Note: the PDK is modified. The flow below ran on IHP SG13G2 with a modified .lib file, in which the cells' delays, pin capacitances and power were randomly rescaled. The results are therefore not those of the original IHP SG13G2. The other PDK files (.lef, .gds, wire RC) are unchanged.

===== config.mk =====
export PLATFORM = ihp-sg13g2
export DESIGN_NAME = saph_plr_elastic
export DESIGN_NICKNAME = d
export VERILOG_FILES = /design/src/rtl/saph_plr_elastic.sv
export SDC_FILE = /design/constraint.sdc
export NUM_CORES = 1
export LEC_CHECK = 0
export BUFFER_PORTS_ARGS = -buffer_cell sg13g2_buf_2
export CORE_AREA = 17 17 80 83
export DETAILED_ROUTE_END_ITERATION = 16
export DIE_AREA = 0 0 97 100
export LIB_FILES = /design/modified/sg13g2_stdcell_typ_1p20V_25C.lib
export PLACE_DENSITY = 0.3
export SETUP_SLACK_MARGIN = 0.1
export SLEW_MARGIN = 20
export SYNTH_ARGS = -nofsm -noshare
export SYNTH_HDL_FRONTEND = slang
export SYNTH_SLANG_ARGS = --single-unit

===== constraint.sdc =====
create_clock -name clk -period 1.1 [get_ports clk]
set_clock_uncertainty 0.05 [all_clocks]
set_input_delay 0.055 -clock clk [delete_from_list [all_inputs] [get_ports clk]]
set_output_delay 0.055 -clock clk [all_outputs]
set_load 0.1 [all_outputs]

===== src/rtl/saph_plr_elastic.sv =====
// Purpose: elastic pipeline of `latency` register stages with valid/ready handshake and flush.
// Latency: `latency` cycles from accept to first presentation at q (0 = combinational pass-through).
// Backpressure: skid=0 ready ripples combinationally from q_ready; skid=1 ready is registered per stage (one skid entry).
//
// Ports:
//   clk, rst        - rising-edge clock, asynchronous active-high reset
//   flush           - synchronous discard of every held item (data registers keep their contents)
//   d_valid/d_ready/d - upstream handshake and payload
//   q_valid/q_ready/q - downstream handshake and payload
//   count           - number of items currently held (0..latency*(1+skid))
module saph_plr_elastic #(
    parameter int width   = 1,
    parameter int latency = 1,
    parameter int skid    = 0,
    localparam int CAP    = latency * (1 + skid),
    localparam int CW     = (latency == 0) ? 1 : $clog2(CAP + 1)
) (
    input  logic             clk,
    input  logic             rst,
    input  logic             flush,
    input  logic             d_valid,
    output logic             d_ready,
    input  logic [width-1:0] d,
    output logic             q_valid,
    input  logic             q_ready,
    output logic [width-1:0] q,
    output logic [CW-1:0]    count
);

    generate
        if (latency == 0) begin : g_pass
            // No storage at all: the block is a wire and holds nothing.
            logic unused_pass;
            assign unused_pass = ^{clk, rst, flush};
            assign q       = d;
            assign q_valid = d_valid;
            assign d_ready = q_ready;
            assign count   = '0;
        end else begin : g_pipe
            logic          acc;
            logic          del;
            logic [CW-1:0] cnt_r;

            for (genvar k = 0; k < latency; k++) begin : stg
                // Per-stage signals are kept as separate variables so the
                // ready chain is not one self-referencing vector.
                logic             in_v;
                logic [width-1:0] in_d;
                logic             dn_rdy;
                logic             up_rdy;
                logic             v_r;
                logic [width-1:0] d_r;

                if (k == 0) begin : g_in_first
                    assign in_v = d_valid;
                    assign in_d = d;
                end else begin : g_in_chain
                    assign in_v = stg[k-1].v_r;
                    assign in_d = stg[k-1].d_r;
                end

                if (k == latency - 1) begin : g_dn_last
                    assign dn_rdy = q_ready;
                end else begin : g_dn_chain
                    assign dn_rdy = stg[k+1].up_rdy;
                end

                if (skid == 0) begin : g_plain
                    // Stage can load when empty or when its item leaves this cycle.
                    assign up_rdy = !v_r || dn_rdy;

                    always_ff @(posedge clk or posedge rst) begin
                        if (rst) begin
                            v_r <= 1'b0;
                            d_r <= '0;
                        end else if (flush) begin
                            v_r <= 1'b0;
                        end else if (up_rdy) begin
                            v_r <= in_v;
                            if (in_v) begin
                                d_r <= in_d;
                            end
                        end
                    end
                end else begin : g_skid
                    // Registered ready == "skid entry empty". Invariant: s_v implies v_r.
                    logic             s_v;
                    logic [width-1:0] s_d;
                    logic             rdy_r;
                    logic             take;
                    logic             fire;

                    assign up_rdy = rdy_r;
                    assign take   = in_v && rdy_r;
                    assign fire   = v_r && dn_rdy;

                    always_ff @(posedge clk or posedge rst) begin
                        if (rst) begin
                            v_r   <= 1'b0;
                            d_r   <= '0;
                            s_v   <= 1'b0;
                            s_d   <= '0;
                            rdy_r <= 1'b1;
                        end else if (flush) begin
                            v_r   <= 1'b0;
                            s_v   <= 1'b0;
                            rdy_r <= 1'b1;
                        end else if (s_v) begin
                            // Skid holds the younger item; move it up before taking more.
                            if (fire) begin
                                d_r   <= s_d;
                                s_v   <= 1'b0;
                                rdy_r <= 1'b1;
                            end
                        end else if (v_r && !dn_rdy) begin
                            // Main entry stalled: an arriving item parks in the skid entry.
                            if (take) begin
                                s_d   <= in_d;
                                s_v   <= 1'b1;
                                rdy_r <= 1'b0;
                            end
                        end else begin
                            v_r <= take;
                            if (take) begin
                                d_r <= in_d;
                            end
                        end
                    end
                end
            end

            assign d_ready = stg[0].up_rdy;
            assign q_valid = stg[latency-1].v_r;
            assign q       = stg[latency-1].d_r;

            assign acc = d_valid && d_ready;
            assign del = q_valid && q_ready;

            always_ff @(posedge clk or posedge rst) begin
                if (rst) begin
                    cnt_r <= '0;
                end else if (flush) begin
                    cnt_r <= '0;
                end else if (acc && !del) begin
                    cnt_r <= cnt_r + CW'(1);
                end else if (del && !acc) begin
                    cnt_r <= cnt_r - CW'(1);
                end
            end

            assign count = cnt_r;
        end
    endgenerate

endmodule


===== ihp-sg13g2_excerpts/config.mk =====
# Some lines of ihp-sg13g2/config.mk
# The design's config.mk overrides what is set with ?=.
export DONT_USE_CELLS += \
sg13g2_lgcp_1 \
sg13g2_sighold \
sg13g2_slgcp_1 \
sg13g2_dfrbp_2
export IO_PLACER_V ?= Metal2
export IO_PLACER_H ?= Metal3
export MIN_ROUTING_LAYER    ?= Metal2
export MAX_ROUTING_LAYER    ?= Metal5

===== ihp-sg13g2_excerpts/tech.lef =====
# Some lines of ihp-sg13g2/lef/sg13g2_tech.lef
LAYER Metal2
  TYPE ROUTING ;
  DIRECTION VERTICAL ;
  PITCH 0.48 ;
  WIDTH 0.20 ;
END Metal2
LAYER Metal3
  TYPE ROUTING ;
  DIRECTION HORIZONTAL ;
  PITCH 0.42 ;
  WIDTH 0.20 ;
END Metal3
LAYER Metal4
  TYPE ROUTING ;
  DIRECTION VERTICAL ;
  PITCH 0.48 ;
  WIDTH 0.20 ;
END Metal4
LAYER Metal5
  TYPE ROUTING ;
  DIRECTION HORIZONTAL ;
  PITCH 0.42 ;
  WIDTH 0.20 ;
END Metal5
# Some lines of ihp-sg13g2/lef/sg13g2_stdcell.lef
SITE CoreSite
  CLASS CORE ;
  SIZE 0.48 BY 3.78 ;
END CoreSite

===== ihp-sg13g2_excerpts/setRC.tcl =====
# Some lines of ihp-sg13g2/setRC.tcl
# Resistance in kohm and capacitance in pF, per um of wire. Final timing uses extracted values instead.
set_layer_rc -layer Metal2 -resistance 2.53519E-03 -capacitance 1.69121E-04
set_layer_rc -layer Metal3 -resistance 1.54329E-03 -capacitance 1.82832E-04
set_layer_rc -layer Metal4 -resistance 6.31424E-04 -capacitance 1.66454E-04
set_layer_rc -layer Metal5 -resistance 6.84051E-04 -capacitance 8.57431E-05
set_wire_rc -signal -resistance 2.07259E-03 -capacitance 1.73072E-04
set_wire_rc -clock -resistance 2.48603E-03 -capacitance 1.44812E-04

===== ihp-sg13g2_excerpts/modified/cells.lib =====
/* modified .lib: these are not the original PDK's values */
/* An excerpt, not the whole library; the values are the modified ones that the flow read. Cells:
   for some kinds of gate, the type with the most instances after synthesis (run 1). It also covers
   part of the worst setup path after layout (run 1). Delay tables are given for some arcs of that
   path, cut to the rows and columns near its slews and loads. Of an arc's conditions, only those
   that set its delay on the path are kept. Further tables are examples, with their first few index
   points only. Everything else is left out. */
/* /design/modified/sg13g2_stdcell_typ_1p20V_25C.lib (modified) */
library (sg13g2_stdcell_typ_1p20V_25C) {
  delay_model : table_lookup;
  capacitive_load_unit (1,pf);
  leakage_power_unit : "1pW";
  time_unit : "1ns";
  voltage_unit : "1V";
  nom_voltage : 1.2;
  power_lut_template (POWER_7x7ds1) {
    variable_1 : input_transition_time;
    variable_2 : total_output_net_capacitance;
  }
  lu_table_template (TIMING_DELAY_7x7ds1) {
    variable_1 : input_net_transition;
    variable_2 : total_output_net_capacitance;
  }
  power_lut_template (passive_POWER_7x1ds1) {
    variable_1 : input_transition_time;
  }
  cell (sg13g2_a21o_1) {
    area : 12.7008;
    pin (X) {
      direction : "output";
      function : "((A1*A2)+B1)";
      timing () {
        related_pin : "A1";
        timing_sense : positive_unate;
        timing_type : combinational;
        when : "!B1";
        cell_fall (TIMING_DELAY_7x7ds1) {
          index_1 ("0.0186, 0.0966, 0.174");
          index_2 ("0.001, 0.0234");
          values ( \
            "0.130684, 0.221051", \
            "0.173118, 0.264447", \
            "0.201644, 0.295475" \
          );
        }
      }
    }
    pin (A1) {
      direction : "input";
      capacitance : 0.00201101;
    }
    pin (A2) {
      direction : "input";
      capacitance : 0.00207743;
    }
    pin (B1) {
      direction : "input";
      capacitance : 0.00194741;
    }
  }
  cell (sg13g2_a21oi_1) {
    area : 9.072;
    cell_leakage_power : 170.571;
    pin (Y) {
      direction : "output";
      function : "!((A1*A2)+B1)";
      internal_power () {
        related_pin : "B1";
        rise_power (POWER_7x7ds1) {
          index_1 ("0.0186, 0.0966, 0.174");
          index_2 ("0.001, 0.0234");
          values ( \
            "0.00297645, 0.00357032", \
            "0.00289756, 0.00324001", \
            "0.00310195, 0.00313841" \
          );
        }
      }
    }
    pin (A1) {
      direction : "input";
      capacitance : 0.0022303;
    }
    pin (A2) {
      direction : "input";
      capacitance : 0.00225662;
    }
    pin (B1) {
      direction : "input";
      capacitance : 0.00212993;
    }
  }
  cell (sg13g2_a21oi_2) {
    area : 14.5152;
    pin (Y) {
      direction : "output";
      function : "!((A1*A2)+B1)";
      timing () {
        related_pin : "A1";
        timing_sense : negative_unate;
        timing_type : combinational;
        cell_rise (TIMING_DELAY_7x7ds1) {
          index_1 ("0.0186, 0.0966");
          index_2 ("0.001, 0.0468");
          values ( \
            "0.0606187, 0.253498", \
            "0.095563, 0.299468" \
          );
        }
      }
    }
    pin (A1) {
      direction : "input";
      capacitance : 0.00430165;
    }
    pin (A2) {
      direction : "input";
      capacitance : 0.00449941;
    }
    pin (B1) {
      direction : "input";
      capacitance : 0.00417368;
    }
  }
  cell (sg13g2_dfrbpq_1) {
    area : 48.9888;
    cell_leakage_power : 1077.19;
    pin (Q) {
      direction : "output";
      function : "IQ";
    }
    pin (CLK) {
      direction : "input";
      capacitance : 0.00210496;
      internal_power () {
        rise_power (passive_POWER_7x1ds1) {
          index_1 ("0.0186, 0.0966");
          values ( \
            "0.0144713, 0.0139653" \
          );
        }
      }
    }
    pin (D) {
      direction : "input";
      capacitance : 0.00107891;
    }
    pin (RESET_B) {
      direction : "input";
      capacitance : 0.00386586;
    }
    ff (IQ,IQN) {
      clear : "RESET_B'";
      clocked_on : "CLK";
      next_state : "D";
    }
  }
  cell (sg13g2_dfrbpq_2) {
    area : 50.8032;
    pin (Q) {
      direction : "output";
      function : "IQ";
      timing () {
        related_pin : "CLK";
        timing_sense : non_unate;
        timing_type : rising_edge;
        cell_rise (TIMING_DELAY_7x7ds1) {
          index_1 ("0.0186, 0.0966");
          index_2 ("0.001, 0.0468");
          values ( \
            "0.286389, 0.409109", \
            "0.350598, 0.473302" \
          );
        }
      }
    }
    pin (CLK) {
      direction : "input";
      capacitance : 0.00211209;
    }
    pin (D) {
      direction : "input";
      capacitance : 0.00108169;
    }
    pin (RESET_B) {
      direction : "input";
      capacitance : 0.00389935;
    }
    ff (IQ,IQN) {
      clear : "RESET_B'";
      clocked_on : "CLK";
      next_state : "D";
    }
  }
  cell (sg13g2_inv_1) {
    area : 5.4432;
    cell_leakage_power : 120.336;
    pin (Y) {
      direction : "output";
      function : "!(A)";
      timing () {
        related_pin : "A";
        timing_sense : negative_unate;
        timing_type : combinational;
        cell_rise (TIMING_DELAY_7x7ds1) {
          index_1 ("0.0186, 0.0966, 0.174");
          index_2 ("0.001, 0.0234, 0.039");
          values ( \
            "0.0246776, 0.101876, 0.153764", \
            "0.0478001, 0.152855, 0.20681", \
            "0.0593512, 0.193236, 0.253484" \
          );
        }
      }
    }
    pin (A) {
      direction : "input";
      capacitance : 0.00312552;
    }
  }
  cell (sg13g2_mux2_1) {
    area : 18.144;
    cell_leakage_power : 243.876;
    pin (X) {
      direction : "output";
      function : "(!S*A0)+(S*A1)";
      timing () {
        related_pin : "A0";
        timing_sense : positive_unate;
        timing_type : combinational;
        cell_rise (TIMING_DELAY_7x7ds1) {
          index_1 ("0.0186, 0.0966");
          index_2 ("0.001, 0.0234");
          values ( \
            "0.103424, 0.195873", \
            "0.149915, 0.242799" \
          );
        }
      }
    }
    pin (A0) {
      direction : "input";
      capacitance : 0.00300299;
    }
    pin (A1) {
      direction : "input";
      capacitance : 0.00311538;
    }
    pin (S) {
      direction : "input";
      capacitance : 0.00545433;
    }
  }
  cell (sg13g2_nand3b_1) {
    area : 12.7008;
    cell_leakage_power : 236.762;
    pin (Y) {
      direction : "output";
      function : "!(!A_N*B*C)";
      timing () {
        related_pin : "B";
        timing_sense : negative_unate;
        timing_type : combinational;
        cell_fall (TIMING_DELAY_7x7ds1) {
          index_1 ("0.0186, 0.0966");
          index_2 ("0.001, 0.0234");
          values ( \
            "0.0787241, 0.269388", \
            "0.113439, 0.316315" \
          );
        }
      }
      internal_power () {
        related_pin : "C";
        rise_power (POWER_7x7ds1) {
          index_1 ("0.0186, 0.0966");
          index_2 ("0.001, 0.0234");
          values ( \
            "0.00291448, 0.00293477", \
            "0.00267085, 0.00281101" \
          );
        }
      }
    }
    pin (A_N) {
      direction : "input";
      capacitance : 0.00208921;
    }
    pin (B) {
      direction : "input";
      capacitance : 0.0027947;
    }
    pin (C) {
      direction : "input";
      capacitance : 0.00281045;
    }
  }
}

The following results are with the modified .lib, not the original.
### The excerpt's cells in the synthesized netlist (run 1)

Instances and area
* dfrbpq_1: count 3, area of all instances 147.0 um^2
* nand3b_1: count 2, area of all instances 25.4 um^2
* a21oi_1: count 2, area of all instances 18.1 um^2
* inv_1: count 2, area of all instances 10.9 um^2
* mux2_1: count 1, area of all instances 18.1 um^2
* a21o_1: count 1, area of all instances 12.7 um^2
* types not in the excerpt (3): count 3, area of all instances 32.7 um^2
* all cells: count 14, area of all instances 264.9 um^2

### Worst setup path after layout (run 1), arc by arc

With extracted wires. A load is pins plus wire; the timer also models wire resistance, so a delay can differ from the table's value at that load.

* path type: reg2reg
* clock arrival at the launching flip-flop: 0.1702 ns

Arc by arc
* dfrbpq_2: pins CLK->Q, edge in and out rise->rise, input wire delay 0.0000 ns, input slew 0.0320 ns, fanout 4, output load 0.0186 pF, cell delay 0.3443 ns, output arrival 0.5145 ns
* nand3b_1: pins B->Y, edge in and out rise->fall, input wire delay 0.0003 ns, input slew 0.0857 ns, fanout 2, output load 0.0055 pF, cell delay 0.1488 ns, output arrival 0.6636 ns
* a21o_1: pins A1->X, edge in and out fall->fall, input wire delay 0.0000 ns, input slew 0.1060 ns, fanout 1, output load 0.0051 pF, cell delay 0.1935 ns, output arrival 0.8572 ns
* a21oi_2: pins A1->Y, edge in and out fall->rise, input wire delay 0.0000 ns, input slew 0.0469 ns, fanout 1, output load 0.0029 pF, cell delay 0.0813 ns, output arrival 0.9385 ns

* arrival: 0.9386 ns
* data required time: 1.0098 ns
* slack: 0.0712 ns

The following results are with the modified .lib, not the original.
==> results of run 1 <==
[metrics by stage]
step	instances	util (%)	total power [mW]	setup TNS (ns)	area (um2)
2_1_floorplan	14	-	0.278	-1.74	269
3_3_place_gp	24	9.47	0.304	0	357
3_5_place_dp	24	9.47	0.303	0	357
4_1_cts	29	10.9	0.436	0	412
5_1_grt	30	12.6	0.460	-0.00841	477
6_report	30	12.6	0.447	0	477
[layer usage]
layer,routed length [um],up-vias,global-route usage [%],part of all wire (%)
Metal5,0,-,0,0
Metal4,0,0,0,0
Metal3,363,0,2.09,48
Metal2,393,55,3.09,52
Metal1,-,81,-,-
[state kept, by name, summed over array words and instances, names as in the netlist]
name	flops
q_valid	1
count	1
q	1
[report_power, final]
part,switching (mW),internal (mW)
clock,0.0308,0.0989
sequential,0.00452,0.212
combinational,0.0587,0.0414
total,0.0940,0.353
[kinds of logic after synthesis]
| kind of cell | share of synthesized area, % |
|---|---|
| simple gates | 21.9 |
| flops | 55.5 |
| compound gates | 11.6 |
| buf+inv | 4.11 |
| mux | 6.85 |
[layout make-up]
class	count	area, um2
Fill cell	292	3300
Timing Repair Buffer	12	161
Sequential cell	3	151
Multi-Input combinational cell	9	118
Clock buffer	4	36.3
Inverter	2	10.9
[worst max-delay path by stage]
stage | endpoint | slack, ns | depth (start not counted)
detailed placement | count$_DFFE_PP0P_ | 0.05 | 3
CTS | count$_DFFE_PP0P_ | 0.04 | 3
floorplan | q$_DFFE_PP0P_ | -0.79 | 3
global placement | count$_DFFE_PP0P_ | 0.05 | 3
finish | count$_DFFE_PP0P_ | 0.07 | 3
global route | count$_DFFE_PP0P_ | -0.008 | 3
[worst register-to-register path: stages, from the launching register on]
cell      delay [ns]
dfrbpq_2        0.34
nand3b_1        0.15
a21o_1          0.19
a21oi_2         0.08
[cells in the mapped netlist]
cell / count / area, um2
nand2b_1: 1 / 9.07
a21oi_1: 2 / 18.1
nand3_1: 1 / 9.07
dfrbpq_1: 3 / 147
mux2_1: 1 / 18.1
inv_1: 2 / 10.9
a21o_1: 1 / 12.7
nand2b_2: 1 / 14.5
nand3b_1: 2 / 25.4
[repair_timing]
| action | in CTS | in global routing |
|---|---|---|
| pin swaps | 3 | 2 |
| hold buffers | 0 | 0 |
| setup buffers | 1 | 1 |
| setup endpoints to repair | 2 | 4 |
| resized for setup | 2 | 6 |
==> flow_metrics.py, run 1 <==
metrics = {
    "timing": {
        "slew_headroom_pct": 89.1,
        "slew_violations": 0,
        "drv_fanout": 0,
        "finalSetupViolations": 0,
        "fin_crit_sh_pct": 93.5,
        "worst_pin_slew_ns": 0.274,
        "grt_setup_unrepaired": "true",
        "post-route-min-period_ns": 1.03,
        "max_freq_mhz": 972,
        "fin_ws_ns": 0.0712,
        "hold_ws_ns": 0.0270,
        "hold_viol": 0,
    },
    "placed_design": {
        "place_ws_ns": 0.0466,
        "place_congestion": 0.470,
        "hpwl_um": 634,
        "portBuffers": 9,
    },
    "clocking": {
        "cts_tree": "built",
        "cts-htree-levels": 1,
        "cts_buffer_depth": 2,
        "clk_pin_slew_ns": 0.04,
        "cts_sinks": 3,
        "clock_latency_ns": 0.17,
        "cts-root-buf": "buf_2",
        "cts-buffers-inserted": 3,
    },
    "floorplanning": {
        "start_util_pct": 7.02,
        "die_area_um2": 9700,
        "core_um2": 3770,
        "die_h_um": 100,
        "ios": 10,
        "rows": 16,
        "die_width_um": 97,
        "nWellTaps": 0,
    },
    "routing": {
        "wl_per_cell_um": 25.2,
        "wirelength_um": 756,
        "num_vias": 136,
        "drtIter0Drc": 3,
        "detail-route-antenna-nets": 0,
        "dr.pass1.iters": 2,
        "drc": 0,
        "via_per_inst": 4.53,
    },
    "final_layout": {
        "syn_to_final_growth_pct": 80.1,
        "diodes": 0,
        "fin_nets": 37,
        "layout-drive-gt1-share_pct": 63.3,
        "final_common_cell": "buf_2",
    },
    "critical_path": {
        "timing.reg2reg.setup_slack_ns": 0.07,
        "crit_required_ns": 1.01,
        "critical_path.max_fanout": 4,
        "crit_arrival_ns": 0.94,
        "cp-start-kind": "register",
        "end_kind": "register",
        "crit_path_start": "q_valid$_DFFE_PP0P_",
        "crit_type": "reg2reg",
        "crit_chain": "nand3b_1 > a21o_1 > a21oi_2",
        "r2r-end": "count$_DFFE_PP0P_",
        "r2r-start": "q_valid$_DFFE_PP0P_",
        "cpMaxStageDelayCell": "dfrbpq_2",
        "path_delay_family": "flip-flops",
        "path_buf_inv": 0,
        "slowest_delay_ns": 0.34,
        "reg2regPathDepth": 3,
    },
    "global_routing": {
        "grt_pass1_vias": 151,
        "grt_overflow": 0,
        "grt_pass1_wl_um": 1120,
        "grt_use_total_pct": 1.26,
        "grt_max_degree": 5,
        "antenna_found_initial": 0,
    },
    "outcome": {
        "status": "finished, final reports clean",
    },
    "power": {
        "p_leak_nw": 394,
        "vdd_drop_max_v": 0.000728,
        "powerDensity_nw_per_um2": 937,
    },
    "min_path": {
        "min_path_type": "in2reg",
        "min_to": "count$_DFFE_PP0P_",
        "min_from": "flush",
        "hold_depth": 2,
    },
    "logic_synthesis": {
        "postSynthAreaPerCell_um2": 18.9,
        "yosys_warnings": 1,
        "synth_area_um2": 265,
        "ys_ff_latch": 3,
        "synthCells": 14,
        "ys_types": 9,
        "seq_area_frac_synth_pct": 55.5,
        "synth_fp_nets": 20,
    },
    "flow_run": {
        "maxCapViolCount": 0,
    },
}
Note: power is estimated with default switching activity, not from simulation.
==> inputs of run 2 (changes only) <==
- CELL_PAD_IN_SITES_DETAIL_PLACEMENT: default -> 0
- CELL_PAD_IN_SITES_GLOBAL_PLACEMENT: default -> 1
The following results are with the modified .lib, not the original.
==> run 2 against run 1 <==
Effect of this change:
- sequential cell count unchanged
- power shrank 1.9%
- clock power barely moved
- combinational power fell by 9.5%
- maximum frequency fell by 2.2%
- register-to-register slack worse by 0.02 ns
- non-clock buffer count up 1
- design area decreased by 9.1%
- worst setup slack got worse by 0.023 ns
- count of clock-buffer cells in the layout unchanged
- sequential power is essentially flat
==> flow_metrics.py, run 2 (same netlist as run 1, synthesis figures left out) <==
metrics = {
    "final_layout": {
        "syn_to_final_growth_pct": 63.7,
        "multi_input_area_um2": 107,
        "fill_cells": 295,
        "seqCellArea_um2": 151,
        "final_common_cell": "buf_2",
        "fin_nets": 38,
        "diodes": 0,
        "final_cell_area_um2": 434,
        "final_util_pct": 11.5,
        "layout-drive-gt1-share_pct": 51.6,
    },
    "global_routing": {
        "grt_overflow": 0,
        "grt_pass1_vias": 160,
        "antenna_found_initial": 0,
        "grt_pass1_wl_um": 1030,
        "grt_max_degree": 5,
        "grt_use_total_pct": 1.25,
    },
    "critical_path": {
        "reg2regPathDepth": 3,
        "cp-start-kind": "register",
        "cpMaxStageDelayCell": "dfrbpq_2",
        "r2r-start": "q_valid$_DFFE_PP0P_",
        "critical_path.max_fanout": 4,
        "r2r-end": "q$_DFFE_PP0P_",
        "crit_chain": "nand2b_2 > nand3b_1 > mux2_1",
        "path_buf_inv": 0,
        "path_delay_family": "flip-flops",
        "slowest_delay_ns": 0.33,
        "end_kind": "register",
        "cp.depth": 3,
        "timing.reg2reg.setup_slack_ns": 0.05,
        "crit_arrival_ns": 0.98,
        "crit_required_ns": 1.03,
        "crit_type": "reg2reg",
    },
    "timing": {
        "grt_setup_unrepaired": "true",
        "hold_viol": 0,
        "post-route-min-period_ns": 1.05,
        "max_freq_mhz": 951,
        "slew_headroom_pct": 88.9,
        "finalSetupViolations": 0,
        "drv_fanout": 0,
        "fin_crit_sh_pct": 95.6,
        "slew_violations": 0,
        "worst_pin_slew_ns": 0.278,
    },
    "floorplanning": {
        "die_area_um2": 9700,
        "rows": 16,
        "ios": 10,
        "core_um2": 3770,
        "nWellTaps": 0,
        "die_width_um": 97,
        "die_h_um": 100,
        "start_util_pct": 7.02,
    },
    "min_path": {
        "min_to": "q$_DFFE_PP0P_",
        "min_path_type": "in2reg",
        "hold_depth": 2,
        "min_from": "d",
    },
    "power": {
        "p_seq_share_pct": 49.4,
        "p_clk_share_pct": 30.0,
        "p_leak_nw": 399,
        "p_switching_mw": 0.0943,
        "vdd_drop_max_v": 0.00383,
        "p_int_mw": 0.344,
        "swShare_pct": 21.5,
        "pwr-share-comb_pct": 20.6,
        "powerDensity_nw_per_um2": 1010,
    },
    "routing": {
        "num_vias": 143,
        "detail-route-antenna-nets": 0,
        "wl_metal2_um": 237,
        "drtIter0Drc": 10,
        "wirelength_um": 706,
        "drc": 0,
        "route.metal4.wl_um": 0,
        "wl_per_cell_um": 22.8,
        "dr.pass1.iters": 2,
        "metal3WireLength_um": 469,
        "via_per_inst": 4.61,
    },
    "outcome": {
        "status": "finished, final reports clean",
    },
    "clocking": {
        "cts_buffer_depth": 2,
        "cts-htree-levels": 1,
        "cts_sinks": 3,
        "cts-buffers-inserted": 3,
        "clock_latency_ns": 0.18,
        "cts_tree": "built",
        "cts-root-buf": "buf_2",
        "clk_pin_slew_ns": 0.04,
    },
    "placed_design": {
        "dpl_cell_area_um2": 350,
        "hpwl_um": 553,
        "place_congestion": 0.497,
        "portBuffers": 9,
    },
    "flow_run": {
        "maxCapViolCount": 0,
    },
}
-- run 2: cell count changes in the layout (fill, tap and decap cells not counted) --
cell	delta
buf_16	-1
buf_4	-1
a21oi_2	-2
a21oi_1	+2
dlygate4sd3_1	+2
buf_8	-1
buf_2	+2
-- run 2: how the worst max path moves through the flow --
| stage | slack (ns) | endpoint | from |
|---|---|---|---|
| 2_1_floorplan | -0.79 | q$_DFFE_PP0P_ | q_valid$_DFFE_PP0P_ |
| 3_3_place_gp | 0.07 | q$_DFFE_PP0P_ | q_valid$_DFFE_PP0P_ |
| 3_5_place_dp | 0.06 | q$_DFFE_PP0P_ | q_valid$_DFFE_PP0P_ |
| 4_1_cts | 0.06 | q$_DFFE_PP0P_ | q_valid$_DFFE_PP0P_ |
| 5_1_grt | -0.02 | q$_DFFE_PP0P_ | q_valid$_DFFE_PP0P_ |
| 6_report | 0.05 | q$_DFFE_PP0P_ | q_valid$_DFFE_PP0P_ |
-- run 2: metal layers --
metal | vias up | part of all wire, % | GRT usage, %
Metal5 | - | 0 | 0
Metal4 | 0 | 0 | 0
Metal3 | 0 | 66 | 3.04
Metal2 | 60 | 34 | 1.70
Metal1 | 83 | - | -
-- run 2: timing repair --
action                                 4_1_cts  5_1_grt
gates cloned                                 0        0
endpoints found under the hold margin        0        1
setup buffers                                2        0
pin swaps                                    1        0
setup endpoints to repair                    2        3
gates resized for setup                      0        0
hold buffers                                 0        2
-- run 2: power groups by stage --
stage | Sequential (mW) | Clock, mW | Combinational [mW]
floorplan | 0.258 | 0 | 0.0199
global placement | 0.218 | 0 | 0.0838
detailed placement | 0.218 | 0 | 0.0837
CTS | 0.217 | 0.134 | 0.0846
global route | 0.218 | 0.145 | 0.0939
finish | 0.216 | 0.132 | 0.0905
-- run 2: worst reg2reg max path, stage delays in order, from the launching register on --
cell	delay (ns)
dfrbpq_2	0.33
nand2b_2	0.07
nand3b_1	0.19
mux2_1	0.23
-- run 2: area by class of cell --
| class | count | area share (%) |
|---|---|---|
| repair buffers | 13 | 29.7 |
| flip-flops and latches | 3 | 34.7 |
| multi-input cells | 9 | 24.7 |
| clock buffers | 4 | 8.37 |
| inverters | 2 | 2.51 |
-- run 2: metrics by stage --
stage	hold slack, ns	TNS, ns	total power [mW]	cells	setup slack (ns)
floorplan	0.0903	-1.74	0.278	14	-0.789
global placement	0.198	0	0.302	23	0.0683
detailed placement	0.192	0	0.302	23	0.0562
CTS	0.000689	0	0.435	29	0.0550
global route	0.0859	-0.0280	0.456	31	-0.0231
finish	0.0943	0	0.439	31	0.0486
==> inputs of run 3 (changes only) <==
- ABC_AREA: default -> 1
- PLACE_DENSITY: 0.3 -> 0.32
The following results are with the modified .lib, not the original.
==> run 3 against run 2 <==
Effect of this change:
- highest routed layer unchanged
- core utilization rose by 2.0 points
- maximum frequency rose by 7.4%
- register-to-register slack improved by 0.08 ns
- wire length rose by 5.1%
- die area did not move
- design area rose by 18%
- combinational power rose by 23%
- clock power barely moved
- critical path depth rose by 1
- synthesized cell count rose by 71%
==> flow_metrics.py, run 3 <==
metrics = {
    "critical_path": {
        "slowest_delay_ns": 0.36,
        "critical_path.max_fanout": 3,
        "r2r-start": "q_valid$_DFFE_PP0P_",
        "path_delay_family": "flip-flops",
        "timing.reg2reg.setup_slack_ns": 0.13,
        "cpMostUsedCell": "inv_4",
        "crit_chain": "inv_4 > nor2_2 > inv_4 > buf_16",
        "crit_arrival_ns": 0.87,
        "path_buf_inv": 3,
        "cp-start-kind": "register",
        "cpMaxStageDelayCell": "dfrbpq_2",
        "r2r-end": "q$_DFFE_PP0P_",
        "crit_required_ns": 1.00,
        "crit_type": "reg2out",
        "reg2regPathDepth": 5,
        "end_kind": "output port",
    },
    "clocking": {
        "cts-htree-levels": 1,
        "hold_buffers": 0,
        "cts_buffer_depth": 2,
        "cts_tree": "built",
        "cts-root-buf": "buf_2",
        "cts_sinks": 3,
        "cts_setup_buffers": 0,
        "clock_latency_ns": 0.17,
        "cts-buffers-inserted": 3,
        "clk_pin_slew_ns": 0.04,
    },
    "global_routing": {
        "grt_pass1_vias": 212,
        "grt_use_total_pct": 1.45,
        "antenna_found_initial": 0,
        "grt_pass1_wl_um": 1290,
        "grt_overflow": 0,
        "grt_max_degree": 6,
    },
    "timing": {
        "worst_pin_slew_ns": 0.276,
        "hold_ws_ns": 0.0428,
        "slew_headroom_pct": 89.0,
        "hold_viol": 0,
        "slew_violations": 0,
        "post-route-min-period_ns": 0.979,
        "drv_fanout": 0,
        "fin_crit_sh_pct": 89.0,
        "max_freq_mhz": 1020,
        "finalSetupViolations": 0,
        "fin_ws_ns": 0.121,
        "grt_setup_unrepaired": "true",
    },
    "floorplanning": {
        "die_width_um": 97,
        "ios": 10,
        "core_um2": 3770,
        "start_util_pct": 9.09,
        "rows": 16,
        "nWellTaps": 0,
        "die_h_um": 100,
        "die_area_um2": 9700,
    },
    "power": {
        "total_power_mw": 0.461,
        "p_clk_share_pct": 28.3,
        "p_int_mw": 0.351,
        "p_seq_share_pct": 47.6,
        "p_switching_mw": 0.110,
        "vdd_drop_max_v": 0.00197,
        "pwr-share-comb_pct": 24.1,
        "p_leak_nw": 390,
        "swShare_pct": 23.8,
        "powerDensity_nw_per_um2": 904,
    },
    "outcome": {
        "status": "finished, final reports clean",
    },
    "routing": {
        "dr.pass1.iters": 2,
        "drc": 0,
        "num_vias": 168,
        "drtIter0Drc": 2,
        "via_per_inst": 4.54,
        "detail-route-antenna-nets": 0,
        "wirelength_um": 742,
        "wl_per_cell_um": 20.1,
    },
    "logic_synthesis": {
        "synth_fp_nets": 30,
        "synth_area_um2": 343,
        "seq_area_frac_synth_pct": 42.9,
        "synth_top_area_cell": "dfrbpq_1",
        "ys_types": 11,
        "netlist.area_leader.share_pct": 42.9,
        "synthTopCellsByArea": "dfrbpq_1 (43%), nor2_2 (13%), nand2_2 (9.5%)",
        "synth_ff_type": "dfrbpq_1",
        "postSynthAreaPerCell_um2": 14.3,
        "yosys_warnings": 1,
        "synthCells": 24,
        "ys_ff_latch": 3,
        "yosys-top-cells-count": "inv_1 (4), nor2_2 (4), dfrbpq_1 (3), nand2_2 (3), nor2_1 (3)",
    },
    "flow_run": {
        "maxCapViolCount": 0,
    },
    "final_layout": {
        "layout_common_cells": "buf_2 (12), nor2_2 (4), inv_1 (4)",
        "syn_to_final_growth_pct": 48.7,
        "final_common_cell": "buf_2",
        "layout-drive-gt1-share_pct": 73.0,
        "fin_nets": 44,
        "diodes": 0,
        "final_util_pct": 13.5,
    },
    "placed_design": {
        "place_ws_ns": 0.153,
        "hpwl_um": 638,
        "place_congestion": 0.451,
        "portBuffers": 9,
    },
    "min_path": {
        "hold_depth": 2,
        "min_path_type": "in2reg",
        "min_from": "flush",
        "min_to": "q_valid$_DFFE_PP0P_",
    },
}
-- run 3: per-stage QoR --
stage / std cells / setup TNS, ns / instance area [um2]
3_5_place_dp: 33 / 0 / 437
4_1_cts: 37 / 0 / 488
6_report: 37 / 0 / 510
2_1_floorplan: 24 / -0.599 / 356
5_1_grt: 37 / 0 / 510
3_3_place_gp: 33 / 0 / 437
-- run 3: logic make-up after synthesis --
logic type / synth area share [%]
flip-flops: 42.9
AND/OR/NAND/NOR: 40.2
AO/OA/AOI/OAI: 5.29
buffers and inverters: 11.6
-- run 3: power groups by stage --
stage / Combinational, mW / Clock [mW] / Sequential, mW
2_1_floorplan: 0.0331 / 0 / 0.265
3_3_place_gp: 0.106 / 0 / 0.222
3_5_place_dp: 0.104 / 0 / 0.222
4_1_cts: 0.108 / 0.132 / 0.220
5_1_grt: 0.117 / 0.145 / 0.221
6_report: 0.111 / 0.131 / 0.219
-- run 3: worst max path at each step --
stage | from | cells past startpoint | to
2_1_floorplan | q_valid$_DFFE_PP0P_ | 5 | q$_DFFE_PP0P_
5_1_grt | q_valid$_DFFE_PP0P_ | 4 | d_ready
6_report | q_valid$_DFFE_PP0P_ | 4 | d_ready
3_5_place_dp | q_valid$_DFFE_PP0P_ | 5 | count$_DFFE_PP0P_
4_1_cts | q_valid$_DFFE_PP0P_ | 4 | d_ready
3_3_place_gp | q_valid$_DFFE_PP0P_ | 5 | q$_DFFE_PP0P_
-- run 3: area by class of cell --
type                            instances  area, um2
Fill cell                             293       3260
Multi-Input combinational cell         15        161
Sequential cell                         3        151
Timing Repair Buffer                    9        118
Inverter                                6       43.5
Clock buffer                            4       36.3
-- run 3: repair_timing --
action	CTS	global route
endpoints found under the setup margin	1	3
pin swaps	1	2
gates resized for setup	2	1
-- run 3: metal layers --
layer | up-vias | global-route usage [%] | wire [um]
Metal1 | 100 | - | -
Metal4 | 0 | 0 | 0
Metal5 | - | 0 | 0
Metal2 | 68 | 4.53 | 446
Metal3 | 0 | 1.71 | 295
